===== src/rtl/fifo_ctrl_pkg.sv =====
// Shared constants for the unique-push FIFO controller: response codes, FSM encoding and
// the duplicate-counter width.
package fifo_ctrl_pkg;

    localparam int unsigned DUP_CNT_WIDTH = 16;

    typedef logic [1:0] resp_code_t;
    typedef logic [2:0] state_t;

    localparam resp_code_t RESP_PUSHED  = 2'd0;
    localparam resp_code_t RESP_DUP     = 2'd1;
    localparam resp_code_t RESP_FULL    = 2'd2;
    localparam resp_code_t RESP_TIMEOUT = 2'd3;

    localparam state_t S_IDLE     = 3'd0;
    localparam state_t S_EVAL     = 3'd1;
    localparam state_t S_CHK_REQ  = 3'd2;
    localparam state_t S_CHK_WAIT = 3'd3;
    localparam state_t S_WRITE    = 3'd4;
    localparam state_t S_RESP     = 3'd5;

endpackage


===== src/rtl/fifo_uniq_push_arb_if.sv =====
// Bundle of requester handshake, status and checked-FIFO signals around the arbiter.
// slave is the arbiter's view; master is the requester/FIFO side.
interface fifo_uniq_push_arb_if
    import fifo_ctrl_pkg::*;
#(
    parameter int unsigned NUM_REQ    = 4,
    parameter int unsigned ID_WIDTH   = 2,
    parameter int unsigned DATA_WIDTH = 32
) ();

    logic [NUM_REQ-1:0]            req_vld;
    logic [NUM_REQ*DATA_WIDTH-1:0] req_dat;
    logic [NUM_REQ-1:0]            req_ack;
    logic                          resp_vld;
    logic [1:0]                    resp_code;
    logic [ID_WIDTH-1:0]           resp_id;
    logic                          busy;
    logic [DUP_CNT_WIDTH-1:0]      dup_cnt;
    logic                          ff_wren;
    logic [DATA_WIDTH-1:0]         ff_wdat;
    logic                          ff_full;
    logic                          ff_empty;
    logic                          ff_check_req;
    logic [DATA_WIDTH-1:0]         ff_check_dat;
    logic                          ff_check_res;
    logic                          ff_check_vld;

    modport slave (
        input  req_vld, req_dat, ff_full, ff_empty, ff_check_res, ff_check_vld,
        output req_ack, resp_vld, resp_code, resp_id, busy, dup_cnt,
        output ff_wren, ff_wdat, ff_check_req, ff_check_dat
    );

    modport master (
        output req_vld, req_dat, ff_full, ff_empty, ff_check_res, ff_check_vld,
        input  req_ack, resp_vld, resp_code, resp_id, busy, dup_cnt,
        input  ff_wren, ff_wdat, ff_check_req, ff_check_dat
    );

endinterface


===== src/rtl/rr_arbiter.sv =====
// Combinational round-robin pick: first unmasked request at or above ptr_i, wrapping.
module rr_arbiter #(
    parameter int unsigned NUM_REQ  = 4,
    parameter int unsigned ID_WIDTH = 2
) (
    input  logic [NUM_REQ-1:0]  req_i,
    input  logic [NUM_REQ-1:0]  mask_i,
    input  logic [ID_WIDTH-1:0] ptr_i,
    output logic [ID_WIDTH-1:0] gnt_id_o,
    output logic                gnt_vld_o
);

    logic [NUM_REQ-1:0] eff;
    logic [NUM_REQ-1:0] rot;

    assign eff = req_i & ~mask_i;
    // Rotating the doubled vector puts the pointer's requester at bit 0.
    assign rot = NUM_REQ'({eff, eff} >> ptr_i);

    always_comb begin
        gnt_vld_o = 1'b0;
        gnt_id_o  = '0;
        for (int unsigned k = 0; k < NUM_REQ; k++) begin
            if (!gnt_vld_o && rot[k]) begin
                gnt_vld_o = 1'b1;
                gnt_id_o  = ID_WIDTH'((32'(ptr_i) + k) % NUM_REQ);
            end
        end
    end

endmodule


===== src/rtl/fifo_uniq_push_arb.sv =====
// Round-robin sequencer that pushes a requester's word into the shared FIFO only when the
// FIFO's content check reports it absent, returning PUSHED/DUP/FULL/TIMEOUT per request.
module fifo_uniq_push_arb
    import fifo_ctrl_pkg::*;
#(
    parameter int unsigned NUM_REQ     = 4,
    parameter int unsigned ID_WIDTH    = 2,
    parameter int unsigned DATA_WIDTH  = 32,
    parameter int unsigned CHK_TIMEOUT = 40
) (
    input logic                 clk,
    input logic                 rst,
    fifo_uniq_push_arb_if.slave bus
);

    localparam int unsigned TW = $clog2(CHK_TIMEOUT) + 1;

    state_t                   state_q, state_d;
    logic [ID_WIDTH-1:0]      rr_ptr_q, rr_ptr_d;
    logic [ID_WIDTH-1:0]      cur_id_q, cur_id_d;
    logic [DATA_WIDTH-1:0]    cur_dat_q, cur_dat_d;
    logic [TW-1:0]            tmo_q, tmo_d;
    logic [DUP_CNT_WIDTH-1:0] dup_cnt_q, dup_cnt_d;
    logic                     served_q;

    logic [NUM_REQ-1:0]       req_ack_q, req_ack_d;
    logic                     resp_vld_q, resp_vld_d;
    resp_code_t               resp_code_q, resp_code_d;
    logic [ID_WIDTH-1:0]      resp_id_q, resp_id_d;
    logic                     busy_q, busy_d;
    logic                     ff_wren_q, ff_wren_d;
    logic [DATA_WIDTH-1:0]    ff_wdat_q, ff_wdat_d;
    logic                     ff_check_req_q, ff_check_req_d;
    logic [DATA_WIDTH-1:0]    ff_check_dat_q, ff_check_dat_d;

    logic [NUM_REQ-1:0]       mask;
    logic [ID_WIDTH-1:0]      gnt_id;
    logic                     gnt_vld;
    logic [DATA_WIDTH-1:0]    gnt_dat;

    // The requester served last cycle sits out one arbitration round.
    assign mask = served_q ? (NUM_REQ'(1) << cur_id_q) : '0;

    rr_arbiter #(
        .NUM_REQ  (NUM_REQ),
        .ID_WIDTH (ID_WIDTH)
    ) u_rr_arbiter (
        .req_i     (bus.req_vld),
        .mask_i    (mask),
        .ptr_i     (rr_ptr_q),
        .gnt_id_o  (gnt_id),
        .gnt_vld_o (gnt_vld)
    );

    always_comb begin
        gnt_dat = '0;
        for (int unsigned k = 0; k < NUM_REQ; k++) begin
            if (gnt_id == ID_WIDTH'(k)) begin
                gnt_dat = bus.req_dat[k*DATA_WIDTH +: DATA_WIDTH];
            end
        end
    end

    always_comb begin
        state_d        = state_q;
        rr_ptr_d       = rr_ptr_q;
        cur_id_d       = cur_id_q;
        cur_dat_d      = cur_dat_q;
        tmo_d          = tmo_q;
        dup_cnt_d      = dup_cnt_q;
        req_ack_d      = '0;
        resp_vld_d     = 1'b0;
        resp_code_d    = RESP_PUSHED;
        resp_id_d      = '0;
        ff_wren_d      = 1'b0;
        ff_wdat_d      = '0;
        ff_check_req_d = 1'b0;
        ff_check_dat_d = ff_check_dat_q;

        unique case (state_q)
            S_IDLE: begin
                if (gnt_vld) begin
                    cur_id_d  = gnt_id;
                    cur_dat_d = gnt_dat;
                    state_d   = S_EVAL;
                end
            end
            S_EVAL: begin
                if (bus.ff_full) begin
                    resp_code_d = RESP_FULL;
                    state_d     = S_RESP;
                end else if (bus.ff_empty) begin
                    // A search of an empty FIFO never terminates; nothing to collide with.
                    state_d = S_WRITE;
                end else begin
                    ff_check_req_d = 1'b1;
                    ff_check_dat_d = cur_dat_q;
                    state_d        = S_CHK_REQ;
                end
            end
            S_CHK_REQ: begin
                tmo_d   = '0;
                state_d = S_CHK_WAIT;
            end
            S_CHK_WAIT: begin
                tmo_d = tmo_q + TW'(1);
                if (bus.ff_check_vld) begin
                    ff_check_dat_d = '0;
                    if (bus.ff_check_res) begin
                        resp_code_d = RESP_DUP;
                        state_d     = S_RESP;
                    end else begin
                        state_d = S_WRITE;
                    end
                end else if (tmo_q == TW'(CHK_TIMEOUT - 1)) begin
                    ff_check_dat_d = '0;
                    resp_code_d    = RESP_TIMEOUT;
                    state_d        = S_RESP;
                end
            end
            S_WRITE: begin
                state_d = S_RESP;
                if (bus.ff_full) begin
                    resp_code_d = RESP_FULL;
                end else begin
                    resp_code_d = RESP_PUSHED;
                    ff_wren_d   = 1'b1;
                    ff_wdat_d   = cur_dat_q;
                end
            end
            S_RESP: begin
                rr_ptr_d = (cur_id_q == ID_WIDTH'(NUM_REQ - 1)) ? '0 : cur_id_q + ID_WIDTH'(1);
                state_d  = S_IDLE;
            end
            default: state_d = S_IDLE;
        endcase

        // Response outputs are registered, so they are loaded on the edge entering RESP.
        if (state_d == S_RESP && state_q != S_RESP) begin
            req_ack_d  = NUM_REQ'(1) << cur_id_q;
            resp_vld_d = 1'b1;
            resp_id_d  = cur_id_q;
            if (resp_code_d == RESP_DUP && dup_cnt_q != '1) begin
                dup_cnt_d = dup_cnt_q + DUP_CNT_WIDTH'(1);
            end
        end else begin
            resp_code_d = RESP_PUSHED;
        end

        busy_d = (state_d != S_IDLE);
    end

    always_ff @(posedge clk) begin
        if (rst) begin
            state_q        <= S_IDLE;
            rr_ptr_q       <= '0;
            cur_id_q       <= '0;
            cur_dat_q      <= '0;
            tmo_q          <= '0;
            dup_cnt_q      <= '0;
            served_q       <= 1'b0;
            req_ack_q      <= '0;
            resp_vld_q     <= 1'b0;
            resp_code_q    <= RESP_PUSHED;
            resp_id_q      <= '0;
            busy_q         <= 1'b0;
            ff_wren_q      <= 1'b0;
            ff_wdat_q      <= '0;
            ff_check_req_q <= 1'b0;
            ff_check_dat_q <= '0;
        end else begin
            state_q        <= state_d;
            rr_ptr_q       <= rr_ptr_d;
            cur_id_q       <= cur_id_d;
            cur_dat_q      <= cur_dat_d;
            tmo_q          <= tmo_d;
            dup_cnt_q      <= dup_cnt_d;
            served_q       <= (state_q == S_RESP);
            req_ack_q      <= req_ack_d;
            resp_vld_q     <= resp_vld_d;
            resp_code_q    <= resp_code_d;
            resp_id_q      <= resp_id_d;
            busy_q         <= busy_d;
            ff_wren_q      <= ff_wren_d;
            ff_wdat_q      <= ff_wdat_d;
            ff_check_req_q <= ff_check_req_d;
            ff_check_dat_q <= ff_check_dat_d;
        end
    end

    assign bus.req_ack      = req_ack_q;
    assign bus.resp_vld     = resp_vld_q;
    assign bus.resp_code    = resp_code_q;
    assign bus.resp_id      = resp_id_q;
    assign bus.busy         = busy_q;
    assign bus.dup_cnt      = dup_cnt_q;
    assign bus.ff_wren      = ff_wren_q;
    assign bus.ff_wdat      = ff_wdat_q;
    assign bus.ff_check_req = ff_check_req_q;
    assign bus.ff_check_dat = ff_check_dat_q;

endmodule


===== src/flat_wrapper.sv =====
// flat-port wrapper written by rule: the top's interface ports become plain ports
module fifo_uniq_push_arb_flat import fifo_ctrl_pkg::*;
#(
    parameter int unsigned NUM_REQ     = 4,
    parameter int unsigned ID_WIDTH    = 2,
    parameter int unsigned DATA_WIDTH  = 32,
    parameter int unsigned CHK_TIMEOUT = 40
)
  (clk, rst, bus_req_vld, bus_req_dat, bus_ff_full, bus_ff_empty, bus_ff_check_res, bus_ff_check_vld, bus_req_ack, bus_resp_vld, bus_resp_code, bus_resp_id, bus_busy, bus_dup_cnt, bus_ff_wren, bus_ff_wdat, bus_ff_check_req, bus_ff_check_dat);
  fifo_uniq_push_arb_if #(.NUM_REQ(NUM_REQ), .ID_WIDTH(ID_WIDTH), .DATA_WIDTH(DATA_WIDTH)) bus_i ();
  input logic clk;
  input logic rst;
  input wire logic [$bits(bus_i.req_vld)-1:0] bus_req_vld;
  input wire logic [$bits(bus_i.req_dat)-1:0] bus_req_dat;
  input wire logic [$bits(bus_i.ff_full)-1:0] bus_ff_full;
  input wire logic [$bits(bus_i.ff_empty)-1:0] bus_ff_empty;
  input wire logic [$bits(bus_i.ff_check_res)-1:0] bus_ff_check_res;
  input wire logic [$bits(bus_i.ff_check_vld)-1:0] bus_ff_check_vld;
  output wire logic [$bits(bus_i.req_ack)-1:0] bus_req_ack;
  output wire logic [$bits(bus_i.resp_vld)-1:0] bus_resp_vld;
  output wire logic [$bits(bus_i.resp_code)-1:0] bus_resp_code;
  output wire logic [$bits(bus_i.resp_id)-1:0] bus_resp_id;
  output wire logic [$bits(bus_i.busy)-1:0] bus_busy;
  output wire logic [$bits(bus_i.dup_cnt)-1:0] bus_dup_cnt;
  output wire logic [$bits(bus_i.ff_wren)-1:0] bus_ff_wren;
  output wire logic [$bits(bus_i.ff_wdat)-1:0] bus_ff_wdat;
  output wire logic [$bits(bus_i.ff_check_req)-1:0] bus_ff_check_req;
  output wire logic [$bits(bus_i.ff_check_dat)-1:0] bus_ff_check_dat;
  assign bus_i.req_vld = bus_req_vld;
  assign bus_i.req_dat = bus_req_dat;
  assign bus_i.ff_full = bus_ff_full;
  assign bus_i.ff_empty = bus_ff_empty;
  assign bus_i.ff_check_res = bus_ff_check_res;
  assign bus_i.ff_check_vld = bus_ff_check_vld;
  assign bus_req_ack = bus_i.req_ack;
  assign bus_resp_vld = bus_i.resp_vld;
  assign bus_resp_code = bus_i.resp_code;
  assign bus_resp_id = bus_i.resp_id;
  assign bus_busy = bus_i.busy;
  assign bus_dup_cnt = bus_i.dup_cnt;
  assign bus_ff_wren = bus_i.ff_wren;
  assign bus_ff_wdat = bus_i.ff_wdat;
  assign bus_ff_check_req = bus_i.ff_check_req;
  assign bus_ff_check_dat = bus_i.ff_check_dat;
  fifo_uniq_push_arb #(.NUM_REQ(NUM_REQ), .ID_WIDTH(ID_WIDTH), .DATA_WIDTH(DATA_WIDTH), .CHK_TIMEOUT(CHK_TIMEOUT)) u_core (.clk(clk), .rst(rst), .bus(bus_i));
endmodule

===== config.mk =====
export PLATFORM = asap7
export DESIGN_NAME = fifo_uniq_push_arb_flat
export DESIGN_NICKNAME = d
export VERILOG_FILES = /design/src/rtl/fifo_ctrl_pkg.sv /design/src/rtl/fifo_uniq_push_arb_if.sv /design/src/rtl/rr_arbiter.sv /design/src/rtl/fifo_uniq_push_arb.sv /design/src/flat_wrapper.sv
export SDC_FILE = /design/constraint.sdc
export NUM_CORES = 1
export LEC_CHECK = 0
export BUFFER_PORTS_ARGS = -buffer_cell BUFx2_ASAP7_75t_R
export CORE_ASPECT_RATIO = 1.2
export CORE_MARGIN = 1.5
export CORE_UTILIZATION = 54
export CORNER = BC
export DETAILED_ROUTE_END_ITERATION = 10
export GPL_ROUTABILITY_DRIVEN = 0
export GPL_TIMING_DRIVEN = 1
export PLACE_DENSITY = 0.83
export SLEW_MARGIN = 5
export SYNTH_ARGS = -nofsm -noshare
export SYNTH_HDL_FRONTEND = slang
export SYNTH_SLANG_ARGS = --single-unit

===== constraint.sdc =====
# times in ps, capacitances in fF
create_clock -name clk -period 285 [get_ports clk]
set_input_delay 14.25 -clock clk [delete_from_list [all_inputs] [get_ports clk]]
set_output_delay 14.25 -clock clk [all_outputs]
set_load 0.5 [all_outputs]

Word level (Yosys, flattened, before mapping)
Index checks and enable logic that the tools add are counted.

word-level totals
  bits in registers = 139
  output and inout port bits = 92
  word-level logic and storage cells = 102

operators by class
  $add $sub $neg = 6
  eq/ne operators = 17
  shift-type cells = 2
  multiplexer cells = 35
  bitwise operators = 5
  reductions and logical operators = 21

operators by type and width
  cell                   number
  $mux 32                8
  $pmux 32 s2            1
  $add 16x1->16 const B  1
  $mux 2                 8
  $ne 16x16->1 const B   1
  $mux 3                 5
  $pmux 3 s5             1
  $pmux 7 s2             1
  $eq 3x3->1 const B     3
  $mux 1                 9
  $shr 8x2->4            1
  $add 7x1->7 const B    1
  $eq 7x6->1 const B     1
  $eq 2x2->1 const B     3
  $eq 3x2->1 const B     2
  $reduce_or 2->1        3
  $reduce_or 3->1        2
  $logic_and 1x1->1      5
  $add 2x1->2 const B    2
  $add 2x2->2 const B    2
  $and 4x4->4            1
  $eq 2x1->1 const B     2
  $mux 4                 1
  $ne 2x2->1 const B     2
  14 further kinds       20

Depth between registers and ports, before layout
Gate-level depths: netlist (run 1).

  depth in word-level cells = 21
  mapped depth = 10

Cells and area by module
Synthesis (run 1) repeated with hierarchy kept, for this count alone.

second synthesis, totals
  cell total of the unflattened synthesis = 792
  area total of the unflattened synthesis = 96.709 sq um

modules (own cells, without submodules)
  module              instances  cells each  area each (sq um)
  fifo_uniq_push_arb  1          770         94.697
  rr_arbiter          1          22          2.012

Least setup slack after synthesis (run 1)
Ideal clock, no wire load.

  path kind = flip-flop to flip-flop
  from = reg u_core.rr_ptr_q[0]
  to = reg u_core.cur_dat_q[0]
  library setup time = 15.1 ps
  data arrival time = 235.6 ps
  setup slack = 34.2 ps
  stages on the path, launching flop included = 9
  path buffers = 1
  period minus slack after synthesis = 250.8 ps
  cells stage by stage = DFFHQNx1 > XOR2x2 > OR3x1 > NAND2x1 > OR3x1 > AND4x1 > BUFx3 > AND4x1 > OA31x2

on the way
  word-level cells in the longest chain between the ends = 16
  elaborated cells between the ends (all ways) = 27
  those cells by class = add/sub: 3; eq/ne: 3; shift: 1; mux: 12; reduce/logical: 8

RTL lines
  what                    line                       RTL
  start, declared         fifo_uniq_push_arb.sv:19   logic [ID_WIDTH-1:0] rr_ptr_q, rr_ptr_d;
  start signal, assigned  fifo_uniq_push_arb.sv:173  rr_ptr_q <= rr_ptr_d;
  $shr 8x2->4             rr_arbiter.sv:18           assign rot = NUM_REQ'({eff, eff} >> ptr_i);
  $mux 1                  rr_arbiter.sv:24           if (!gnt_vld_o && rot[k]) begin
  $logic_not 1->1         rr_arbiter.sv:24
  $logic_and 1x1->1       rr_arbiter.sv:24
  $mux 1                  rr_arbiter.sv:24
  $logic_not 1->1         rr_arbiter.sv:24
  $logic_and 1x1->1       rr_arbiter.sv:24
  $mux 1                  rr_arbiter.sv:24
  $logic_not 1->1         rr_arbiter.sv:24
  $logic_and 1x1->1       rr_arbiter.sv:24
  $mux 2                  rr_arbiter.sv:24
  $logic_not 2->1         fifo_uniq_push_arb.sv:58   if (gnt_id == ID_WIDTH'(k)) begin
  $mux 32 (4 in a row)    fifo_uniq_push_arb.sv:58
  end signal, assigned    fifo_uniq_push_arb.sv:175  cur_dat_q <= cur_dat_d;
  end, declared           fifo_uniq_push_arb.sv:21   logic [DATA_WIDTH-1:0] cur_dat_q, cur_dat_d;

Several ways; a longest one is shown, not always the timed one.
A chain may end at the register's enable or synchronous reset.

Final worst setup path (run 1)
  from = reg u_core.rr_ptr_q[0]
  to = reg u_core.cur_dat_q[19]

Same word-level chain as after synthesis.

==> results of run 1 <==
## cells by family after synthesis
| group | Yosys count |
|---|---|
| AO/OA/AOI/OAI | 230 |
| AND/OR/NAND/NOR | 195 |
| buffers and inverters | 173 |
| flip-flops | 139 |
| XOR/XNOR | 9 |
## metrics by stage
stage / hold WS (ps) / worst slack (ps)
final: 1.261 / 4.797
after global routing: -0.5447 / 0.001277
after CTS: -9.046 / 4.123
after detailed placement: 35.40 / 4.060
after global placement: 35.55 / 7.723
after floorplan: 29.49 / 34.21
## area by class of cell
cell class / count / area (um^2)
clock inverter: 12 / 2.245
clock buffer: 20 / 4.476
tap: 110 / 3.208
inverter: 115 / 5.103
sequential: 139 / 40.55
timing repair buffer: 514 / 39.13
fill: 714 / 39.09
multi-input combinational: 434 / 51.44
## critical path, delay by kind of cell (launching register included)
kind,cells,cell delay [ps]
and+or+nand+nor,1,18
DFF,1,52
AOI/OAI and AO/OA,5,114
buffers and inverters,3,75
## power groups by stage
stage,Combinational (mW),Clock [mW],Sequential [mW]
after floorplan,0.598,0,0.991
after global placement,0.733,0,1.01
after detailed placement,0.739,0,1.01
after CTS,0.820,0.851,0.986
after global routing,0.883,0.879,0.993
final,0.861,0.856,0.989
## metal layers
metal / vias up / track usage, % / wire length [um]
M7: - / 0 / 0
M3: 905 / 30.54 / 1720
M5: 0 / 5.772 / 220
M4: 210 / 4.093 / 404
M2: 5089 / 26.14 / 987
M6: 0 / 0 / 0
M1: 3600 / - / -
## Yosys cell counts
cell type / number
AND3x1: 25
AO211x2: 2
OAI21x1: 8
NOR2x2: 2
OA31x2: 33
NAND2x1: 15
BUFx6f: 6
AO221x1: 33
AO21x2: 1
AND2x4: 1
BUFx2: 41
XNOR2x2: 7
AND4x1: 38
DFFHQNx1: 139
OR4x1: 9
OAI22x1: 32
INVx1: 113
NOR3x1: 1
OR3x1: 20
INVx4: 1
OR4x2: 1
INVx2: 1
XOR2x2: 2
OA211x2: 42
AND3x2: 1
OA21x2: 18
OR3x2: 3
AND5x1: 1
AO32x1: 4
AO21x1: 17
BUFx3: 11
NOR2x1: 44
OR2x2: 10
NAND3x1: 2
AOI22x1: 1
OR5x1: 3
AOI21x1: 39
AND2x2: 19
## timing repair
action                                  CTS  global route
hold buffers                            220            27
resized for setup                         0             6
setup buffers                             0             3
hold endpoints to repair                 42            22
endpoints found under the setup margin    0            37
## worst max-delay path by stage
stage | startpoint | slack, ps | to
after detailed placement | u_core.rr_ptr_q[0] | 4 | u_core.cur_id_q[0]
after CTS | u_core.rr_ptr_q[0] | 4 | u_core.cur_dat_q[26]
after global placement | u_core.rr_ptr_q[0] | 8 | u_core.cur_dat_q[5]
final | u_core.rr_ptr_q[0] | 5 | u_core.cur_dat_q[19]
after global routing | u_core.rr_ptr_q[0] | 0.001 | u_core.cur_dat_q[16]
after floorplan | u_core.rr_ptr_q[0] | 34 | u_core.cur_dat_q[0]
## state kept, by name, summed over array words and instances (netlist names)
name                     cells
u_core.bus.resp_code         2
u_core.cur_id_q              2
u_core.bus.busy              1
u_core.bus.ff_check_req      1
u_core.state_q               3
u_core.bus.ff_wren           1
u_core.bus.resp_id           2
u_core.bus.dup_cnt          16
u_core.cur_dat_q            32
u_core.bus.ff_check_dat     32
u_core.bus.ff_wdat          32
u_core.bus.resp_vld          1
u_core.bus.req_ack           4
u_core.rr_ptr_q              2
u_core.served_q              1
u_core.tmo_q                 7
==> results.tsv, run 1 <==
metric	value	unit
status	finished, final reports clean	
crit path time final	280.2	ps
Cell Rows	55	
Yosys Warn Count	1	
Area Growth Syn to Fin	43.55	%
final worst path period share	98.32	%
LEAKAGE	87.45	nW
Hold Crit Start	bus_req_dat[107]	
Diodes inserted	0	
syn_nets	884	
routed vias/inst	7.295	
critical path data required time	345	ps
most frequent cells in the layout	476 x BUFx2, 138 x DFFHQNx1, 112 x INVx1	
top-area cell type share of the netlist area	39.81	%
count of pins over their slew limit	0	
Avg Inst Size Synth	0.1365	um^2
DR WL/cell	2.481	um
die area	280.2	um^2
Cells after Synth	746	
Starting DRT DRC Count	320	
Power, Total	2.706	mW
sw power	0.8847	mW
kind of critical path	flop to flop	
FF-to-FF Start	u_core.rr_ptr_q[0]	
Cell Area, Synth	101.8	um^2
crit end category	flop	
grt total ovfl	0	
Worst Path Max Fanout	44	
R2R depth	9	
hold-critical path depth	5	
Max Clock Freq	3.569	GHz
initial cell density of the core	54.96	%
clock root buffer	BUFx4	
core box area	185.2	um^2
Synth cell types	38	
wirelength, routed	3.334	mm
final worst clock skew	4.319	ps
clk sink count	139	
CTS tree	done	
largest net degree at the start of global routing	41	
TritonRoute pass-1 iters	4	
final instance area	146.2	um^2
vias in the first global route	9127	
Pint	1.821	mW
Overall Global Routing Usage	13.74	%
register share of total power	36.5	%
Die W	15.53	um
vias	9804	
Compound-Gate Fraction of Synth Area	31.02	%
reg2reg end	u_core.cur_dat_q[19]	
commonest non-fill, non-tap cell in the layout	BUFx2	
final core utilization	78.90	%
setup tns final	0	ps
first-pass GRT wire length	4.884	mm
xor and xnor area share after synthesis	1.418	%
I/O pin cnt	230	
Finish-stage setup viols	0	
placed insts	1063	
Slew @ Worst Pin	149.7	ps
logic gate share of total power	31.8	%
worst skew pair latency	63	ps
Finished Layout Cells	1344	
simple-gate area share of the yosys netlist	18.02	%
Synth area leaders	DFFHQNx1 40%, OA31x2 7.1%, INVx1 4.9%	
largest area contributor in the synthesized netlist	DFFHQNx1	
Clock Path Buffers	2	
CP arrival	340	ps
startpoint types	flop	
Die Span Y	18.04	um
HP Class	input pin to flop	
pwr/cell area	18520	mW/mm^2
main combinational cell family by area after synthesis	compound AO/OA/AOI/OAI gates	
CTS buffer count	17	
Port Buffers	229	
switching part of the total power	32.69	%
CP max-delay cell	DFFHQNx2	
area of placed instances	121.0	um^2
share of layout cells above drive strength 1	56.24	%
unrepaired setup endpoints after global routing	false	
Clk pwr share	31.6	%
max incr delay on CP	52	ps
Clock transition at path regs	16	ps
sequential element share of the synthesized area	39.81	%
max-cap violations	0	
Rel. slew slack	53.22	%
fin nets	1359	
final hold vios	0	
H-Tree Depth	4	
R2R Setup Slk	5	ps
Hold EP	u_core.cur_dat_q[11]	
post-synthesis adder-cell area fraction	0	%
peak supply drop	7.433	mV
DR DRC count	0	
Seq cells post-synth	139	
ANT nets after route	0	
HPWL after DPL	2.021	mm
ordered cell list for the critical path	BUFx6f -> AND2x2 -> AO21x1 -> AO32x2 -> OAI21x1 -> BUFx24 -> BUFx3 -> AOI21x1 -> OA31x2	
Note: power is estimated with default switching activity, not from simulation.
==> run 2, diff against run 1 <==
==> constraint.sdc (replaced) <==
# times in ps, capacitances in fF
create_clock -name clk -period 285 [get_ports clk]
set_input_delay 85.5 -clock clk [delete_from_list [all_inputs] [get_ports clk]]
set_output_delay 85.5 -clock clk [all_outputs]
set_load 0.5 [all_outputs]
==> run 2 against run 1 <==
Die area unchanged. Largest power group unchanged. Global-route usage decreased by 2.3 points. Sequential cell count unchanged. Utilization decreased by 8.5 points. Clock power increased by 9.9%. First-iteration DRC count decreased by 22%. Cell count decreased by 17%. Sequential power about the same. Register-to-register slack about the same.
==> results.tsv, run 2 (same netlist as run 1, synthesis figures left out) <==
metric	value	unit	change
LEAKAGE	79.14	nW	-9.5%
crit end category	flop		
largest net degree at the start of global routing	35		-15%
wirelength, routed	2.683	mm	-20%
post-cts gate resize count	0		unchanged
Starting DRT DRC Count	250		-22%
worst skew pair latency	63	ps	about the same
die area	280.2	um^2	unchanged
kind of critical path	flop to flop		
critical path data required time	338	ps	-7 ps
final hold vios	0		unchanged
Finish-stage setup viols	0		unchanged
CTS buffer count	17		unchanged
Finished Layout Cells	1118		-17%
DR DRC count	0		unchanged
hold-critical path depth	1		-4
CP arrival	333	ps	-7 ps
TritonRoute pass-1 iters	4		unchanged
Clock transition at path regs	13	ps	-3 ps
area of placed instances	123.3	um^2	+1.9%
unrepaired setup endpoints after global routing	false		
Die W	15.53	um	unchanged
ANT nets after route	0		unchanged
H-Tree Depth	4		unchanged
Clock Path Buffers	2		unchanged
final worst clock skew	4.238	ps	-0.08132 ps
final core utilization	70.44	%	-8.5 points
R2R depth	8		-1
post-CTS setup buffers	0		unchanged
Die Span Y	18.04	um	unchanged
FF-to-FF Start	u_core.rr_ptr_q[0]		
routed vias/inst	7.438		+2.0%
first-pass GRT wire length	4.053	mm	-17%
startpoint types	flop		
clk sink count	139		unchanged
Diodes inserted	0		unchanged
crit path time final	280.2	ps	-0.02065 ps
Slew @ Worst Pin	100.9	ps	-48.81 ps
vias in the first global route	7777		-15%
most frequent cells in the layout	229 x BUFx2, 139 x DFFHQNx1, 113 x INVx1		
count of pins over their slew limit	0		unchanged
placed insts	1086		+2.2%
share of layout cells above drive strength 1	46.03	%	-10 points
initial cell density of the core	54.96	%	unchanged
core box area	185.2	um^2	unchanged
Worst Path Max Fanout	20		-55%
CTS Hold Bufs	0		-100%
Rel. slew slack	68.48	%	+15 points
Max Clock Freq	3.569	GHz	about the same
HPWL after DPL	2.098	mm	+3.8%
vias	8316		-15%
HP Class	flop to flop		
final instance area	130.5	um^2	-11%
reg2reg end	u_core.cur_dat_q[24]		
max-cap violations	0		unchanged
status	finished, final reports clean		
R2R Setup Slk	5	ps	about the same
Overall Global Routing Usage	11.40	%	-2.3 points
grt total ovfl	0		unchanged
CP endpoint	u_core.cur_dat_q[24]		
pwr/cell area	20860	mW/mm^2	+13%
final worst path period share	98.31	%	about the same
setup tns final	0	ps	unchanged
CTS tree	done		
peak supply drop	7.320	mV	-1.5%
Cell Rows	55		unchanged
I/O pin cnt	230		unchanged
worst setup path start	u_core.rr_ptr_q[0]		
Hold Worst Slack	35.61	ps	+34.34 ps
Area Growth Syn to Fin	28.17	%	
DR WL/cell	2.400	um	-3.3%
commonest non-fill, non-tap cell in the layout	BUFx2		
clock root buffer	BUFx4		
Port Buffers	229		unchanged
fin nets	1133		-17%
[run 2: cell types whose count changed in the layout (fill, tap and decap cells not counted), sizes merged]
cell     delta
CKINVDC     -1
INV         -2
BUF       -223
[run 2: worst min path at each step]
stage	start	to	slack [ps]
finish	u_core.bus.ff_check_dat[16]	u_core.bus.ff_check_dat[16]	36
global route	u_core.bus.ff_check_dat[18]	u_core.bus.ff_check_dat[18]	36
CTS	u_core.bus.ff_check_dat[16]	u_core.bus.ff_check_dat[16]	36
detailed placement	u_core.bus.ff_check_dat[16]	u_core.bus.ff_check_dat[16]	35
global placement	u_core.bus.ff_check_dat[30]	u_core.bus.ff_check_dat[30]	35
floorplan	u_core.bus.ff_check_dat[0]	u_core.bus.ff_check_dat[0]	35
[run 2: layer usage]
metal	routed length [um]	vias to the layer above	track usage, %
M7	0	-	0
M3	1315	641	23.93
M2	868	4367	22.59
M1	-	3148	-
M5	178	2	4.600
M6	0	0	0
M4	320	158	4.440
[run 2: power breakdown]
group / internal (mW) / switching [mW]
logic: 0.415 / 0.381
clock network: 0.597 / 0.343
registers: 0.883 / 0.103
[run 2: layout make-up]
| type | count | area, um^2 |
|---|---|---|
| timing repair buffer | 288 | 23.08 |
| multi-input combinational | 434 | 51.37 |
| tap | 110 | 3.208 |
| inverter | 115 | 5.088 |
| fill | 863 | 54.75 |
| clock inverter | 9 | 1.545 |
| sequential | 139 | 40.53 |
| clock buffer | 23 | 5.672 |
[run 2: critical path: stages (launching register included)]
cell	delay (ps)
DFFHQNx1	54
INVx1	32
OR4x1	28
AND3x2	29
AO211x2	19
AND4x1	30
BUFx6f	19
AND4x1	28
OA31x2	20
[run 2: per-stage QoR]
| step | setup WS [ps] | power (mW) |
|---|---|---|
| finish | 4.818 | 2.722 |
| CTS | 10.93 | 2.718 |
| detailed placement | -5.892 | 1.798 |
| global placement | -4.223 | 1.790 |
| floorplan | 12.82 | 1.589 |
| global route | 1.090 | 2.779 |
==> run 3, diff against run 2 <==
- CELL_PAD_IN_SITES_DETAIL_PLACEMENT: default -> 1
- CELL_PAD_IN_SITES_GLOBAL_PLACEMENT: default -> 1
- CORE_ASPECT_RATIO: 1.2 -> 1.25
- CORE_UTILIZATION: 54 -> 41
- PLACE_DENSITY: 0.83 -> default
- PLACE_DENSITY_LB_ADDON: default -> 0.1
==> run 3 against run 2 <==
Critical path depth grew 1. Cell count grew 1.2%. Non-clock buffer count shrank 5. Fmax shrank 1.0%. Combinational power shrank 3.9%. Wire length grew 11%. Clock skew shrank 0.47 ps. Via count shrank 1.2%. Largest power group unchanged. Hold slack gained 0.27 ps. Sequential power is essentially flat.
==> results.tsv, run 3 (same netlist as run 1, synthesis figures left out) <==
metric	value	unit	change
fin nets	1128		-0.44%
I/O pin cnt	230		unchanged
worst skew pair latency	63	ps	about the same
DR DRC count	0		unchanged
first-pass GRT wire length	4.424	mm	+9.2%
largest net degree at the start of global routing	33		-5.7%
share of layout cells above drive strength 1	45.76	%	-0.27 points
Overall Global Routing Usage	10.06	%	-1.3 points
Diodes inserted	0		unchanged
crit path time final	283.1	ps	+2.943 ps
post-CTS setup buffers	0		unchanged
CTS buffer count	17		unchanged
Area Growth Syn to Fin	26.78	%	
CP arrival	341	ps	+8 ps
die area	352.4	um^2	+26%
kind of critical path	flop to flop		
HPWL after DPL	2.368	mm	+13%
final hold vios	0		unchanged
post-cts gate resize count	0		unchanged
Cell Rows	64		+16%
final core utilization	53.20	%	-17 points
R2R Setup Slk	2	ps	-3 ps
startpoint types	flop		
peak supply drop	5.287	mV	-28%
crit end category	flop		
wirelength, routed	2.983	mm	+11%
status	finished, final reports clean		
CTS tree	done		
final worst path period share	99.34	%	+1.0 points
count of pins over their slew limit	0		unchanged
clk sink count	139		unchanged
core box area	242.6	um^2	+31%
Finish-stage setup viols	0		unchanged
ANT nets after route	0		unchanged
Max Clock Freq	3.532	GHz	-1.0%
LEAKAGE	77.51	nW	-2.1%
Port Buffers	229		unchanged
Clock Path Buffers	2		unchanged
TritonRoute pass-1 iters	4		unchanged
max-cap violations	0		unchanged
critical path data required time	343	ps	+5 ps
vias in the first global route	8078		+3.9%
CTS Hold Bufs	0		unchanged
routed vias/inst	7.263		-2.3%
grt total ovfl	0		unchanged
Starting DRT DRC Count	145		-42%
Rel. slew slack	69.01	%	+0.53 points
pwr/cell area	20230	mW/mm^2	-3.0%
HP Class	flop to flop		
H-Tree Depth	4		unchanged
Die W	17.09	um	+10%
commonest non-fill, non-tap cell in the layout	BUFx2		
Clock transition at path regs	12	ps	about the same
initial cell density of the core	41.97	%	-13 points
final worst clock skew	3.764	ps	-0.4739 ps
Power, Total	2.611	mW	-4.1%
most frequent cells in the layout	230 x BUFx2, 139 x DFFHQNx1, 113 x INVx1		
DR WL/cell	2.637	um	+9.9%
Worst Path Max Fanout	23		+15%
clock root buffer	BUFx4		
Slew @ Worst Pin	99.18	ps	-1.696 ps
vias	8215		-1.2%
Die Span Y	20.62	um	+14%
unrepaired setup endpoints after global routing	false		
==> run 3: cell count changes in the layout (fill, tap and decap cells not counted), sizes merged <==
| cell | delta |
|---|---|
| CKINVDC | -3 |
| BUF | -2 |
==> run 3: metrics by stage <==
stage          std cells  setup slack, ps  setup TNS [ps]  hold WS, ps  area (um^2)
2_1_floorplan        746            12.82               0        34.58        101.8
3_3_place_gp        1099           -5.881          -150.8        35.46        123.1
3_5_place_dp        1099           -8.133          -219.9        35.43        123.1
4_1_cts             1131            13.61               0        36.04        129.1
5_1_grt             1131            1.570               0        36.75        129.1
6_report            1131            1.875               0        35.88        129.1
==> run 3: layer usage <==
layer  routed length, um  part of all wire (%)  global-route usage [%]  vias to the layer above
M6                     0                     0                       0                        0
M5                   195                   6.5                   4.617                        2
M7                     0                     0                       0                        -
M1                     -                     -                       -                     3138
M2                   982                    33                   19.58                     4364
M3                  1455                    49                   20.53                      542
M4                   349                    12                   4.327                      169
==> run 3: critical path, stage by stage (launching register included) <==
cell      delay [ps]
DFFHQNx1          47
BUFx3             29
NOR2x2            16
AO21x1            20
OR3x2             29
OA211x2           23
OR4x2             34
BUFx6f            17
OA211x2           32
OA31x2            17
==> run 3: worst paths after layout <==
kind	start	endpoint	cells past startpoint
max	u_core.rr_ptr_q[0]	u_core.cur_dat_q[6]	9
min	u_core.bus.ff_check_dat[21]	u_core.bus.ff_check_dat[21]	1
max reg2reg	u_core.rr_ptr_q[0]	u_core.cur_dat_q[6]	9
min reg2reg	u_core.bus.ff_check_dat[21]	u_core.bus.ff_check_dat[21]	1
==> run 3: power by group <==
part / leakage [nW] / total [mW] / switching (mW) / internal [mW]
Sequential: 22.7 / 0.985 / 0.101 / 0.884
Combinational: 49.2 / 0.765 / 0.373 / 0.393
Clock: 5.58 / 0.861 / 0.310 / 0.550
==> run 3: final cells by class <==
type	instances	area, um^2
flip-flops and latches	139	40.53
repair buffers	283	22.41
multi-input cells	434	51.37
inverters	115	5.088
fillers	1694	113.5
clock buffers	26	5.482
clock inverters	6	0.4666
well taps	128	3.732
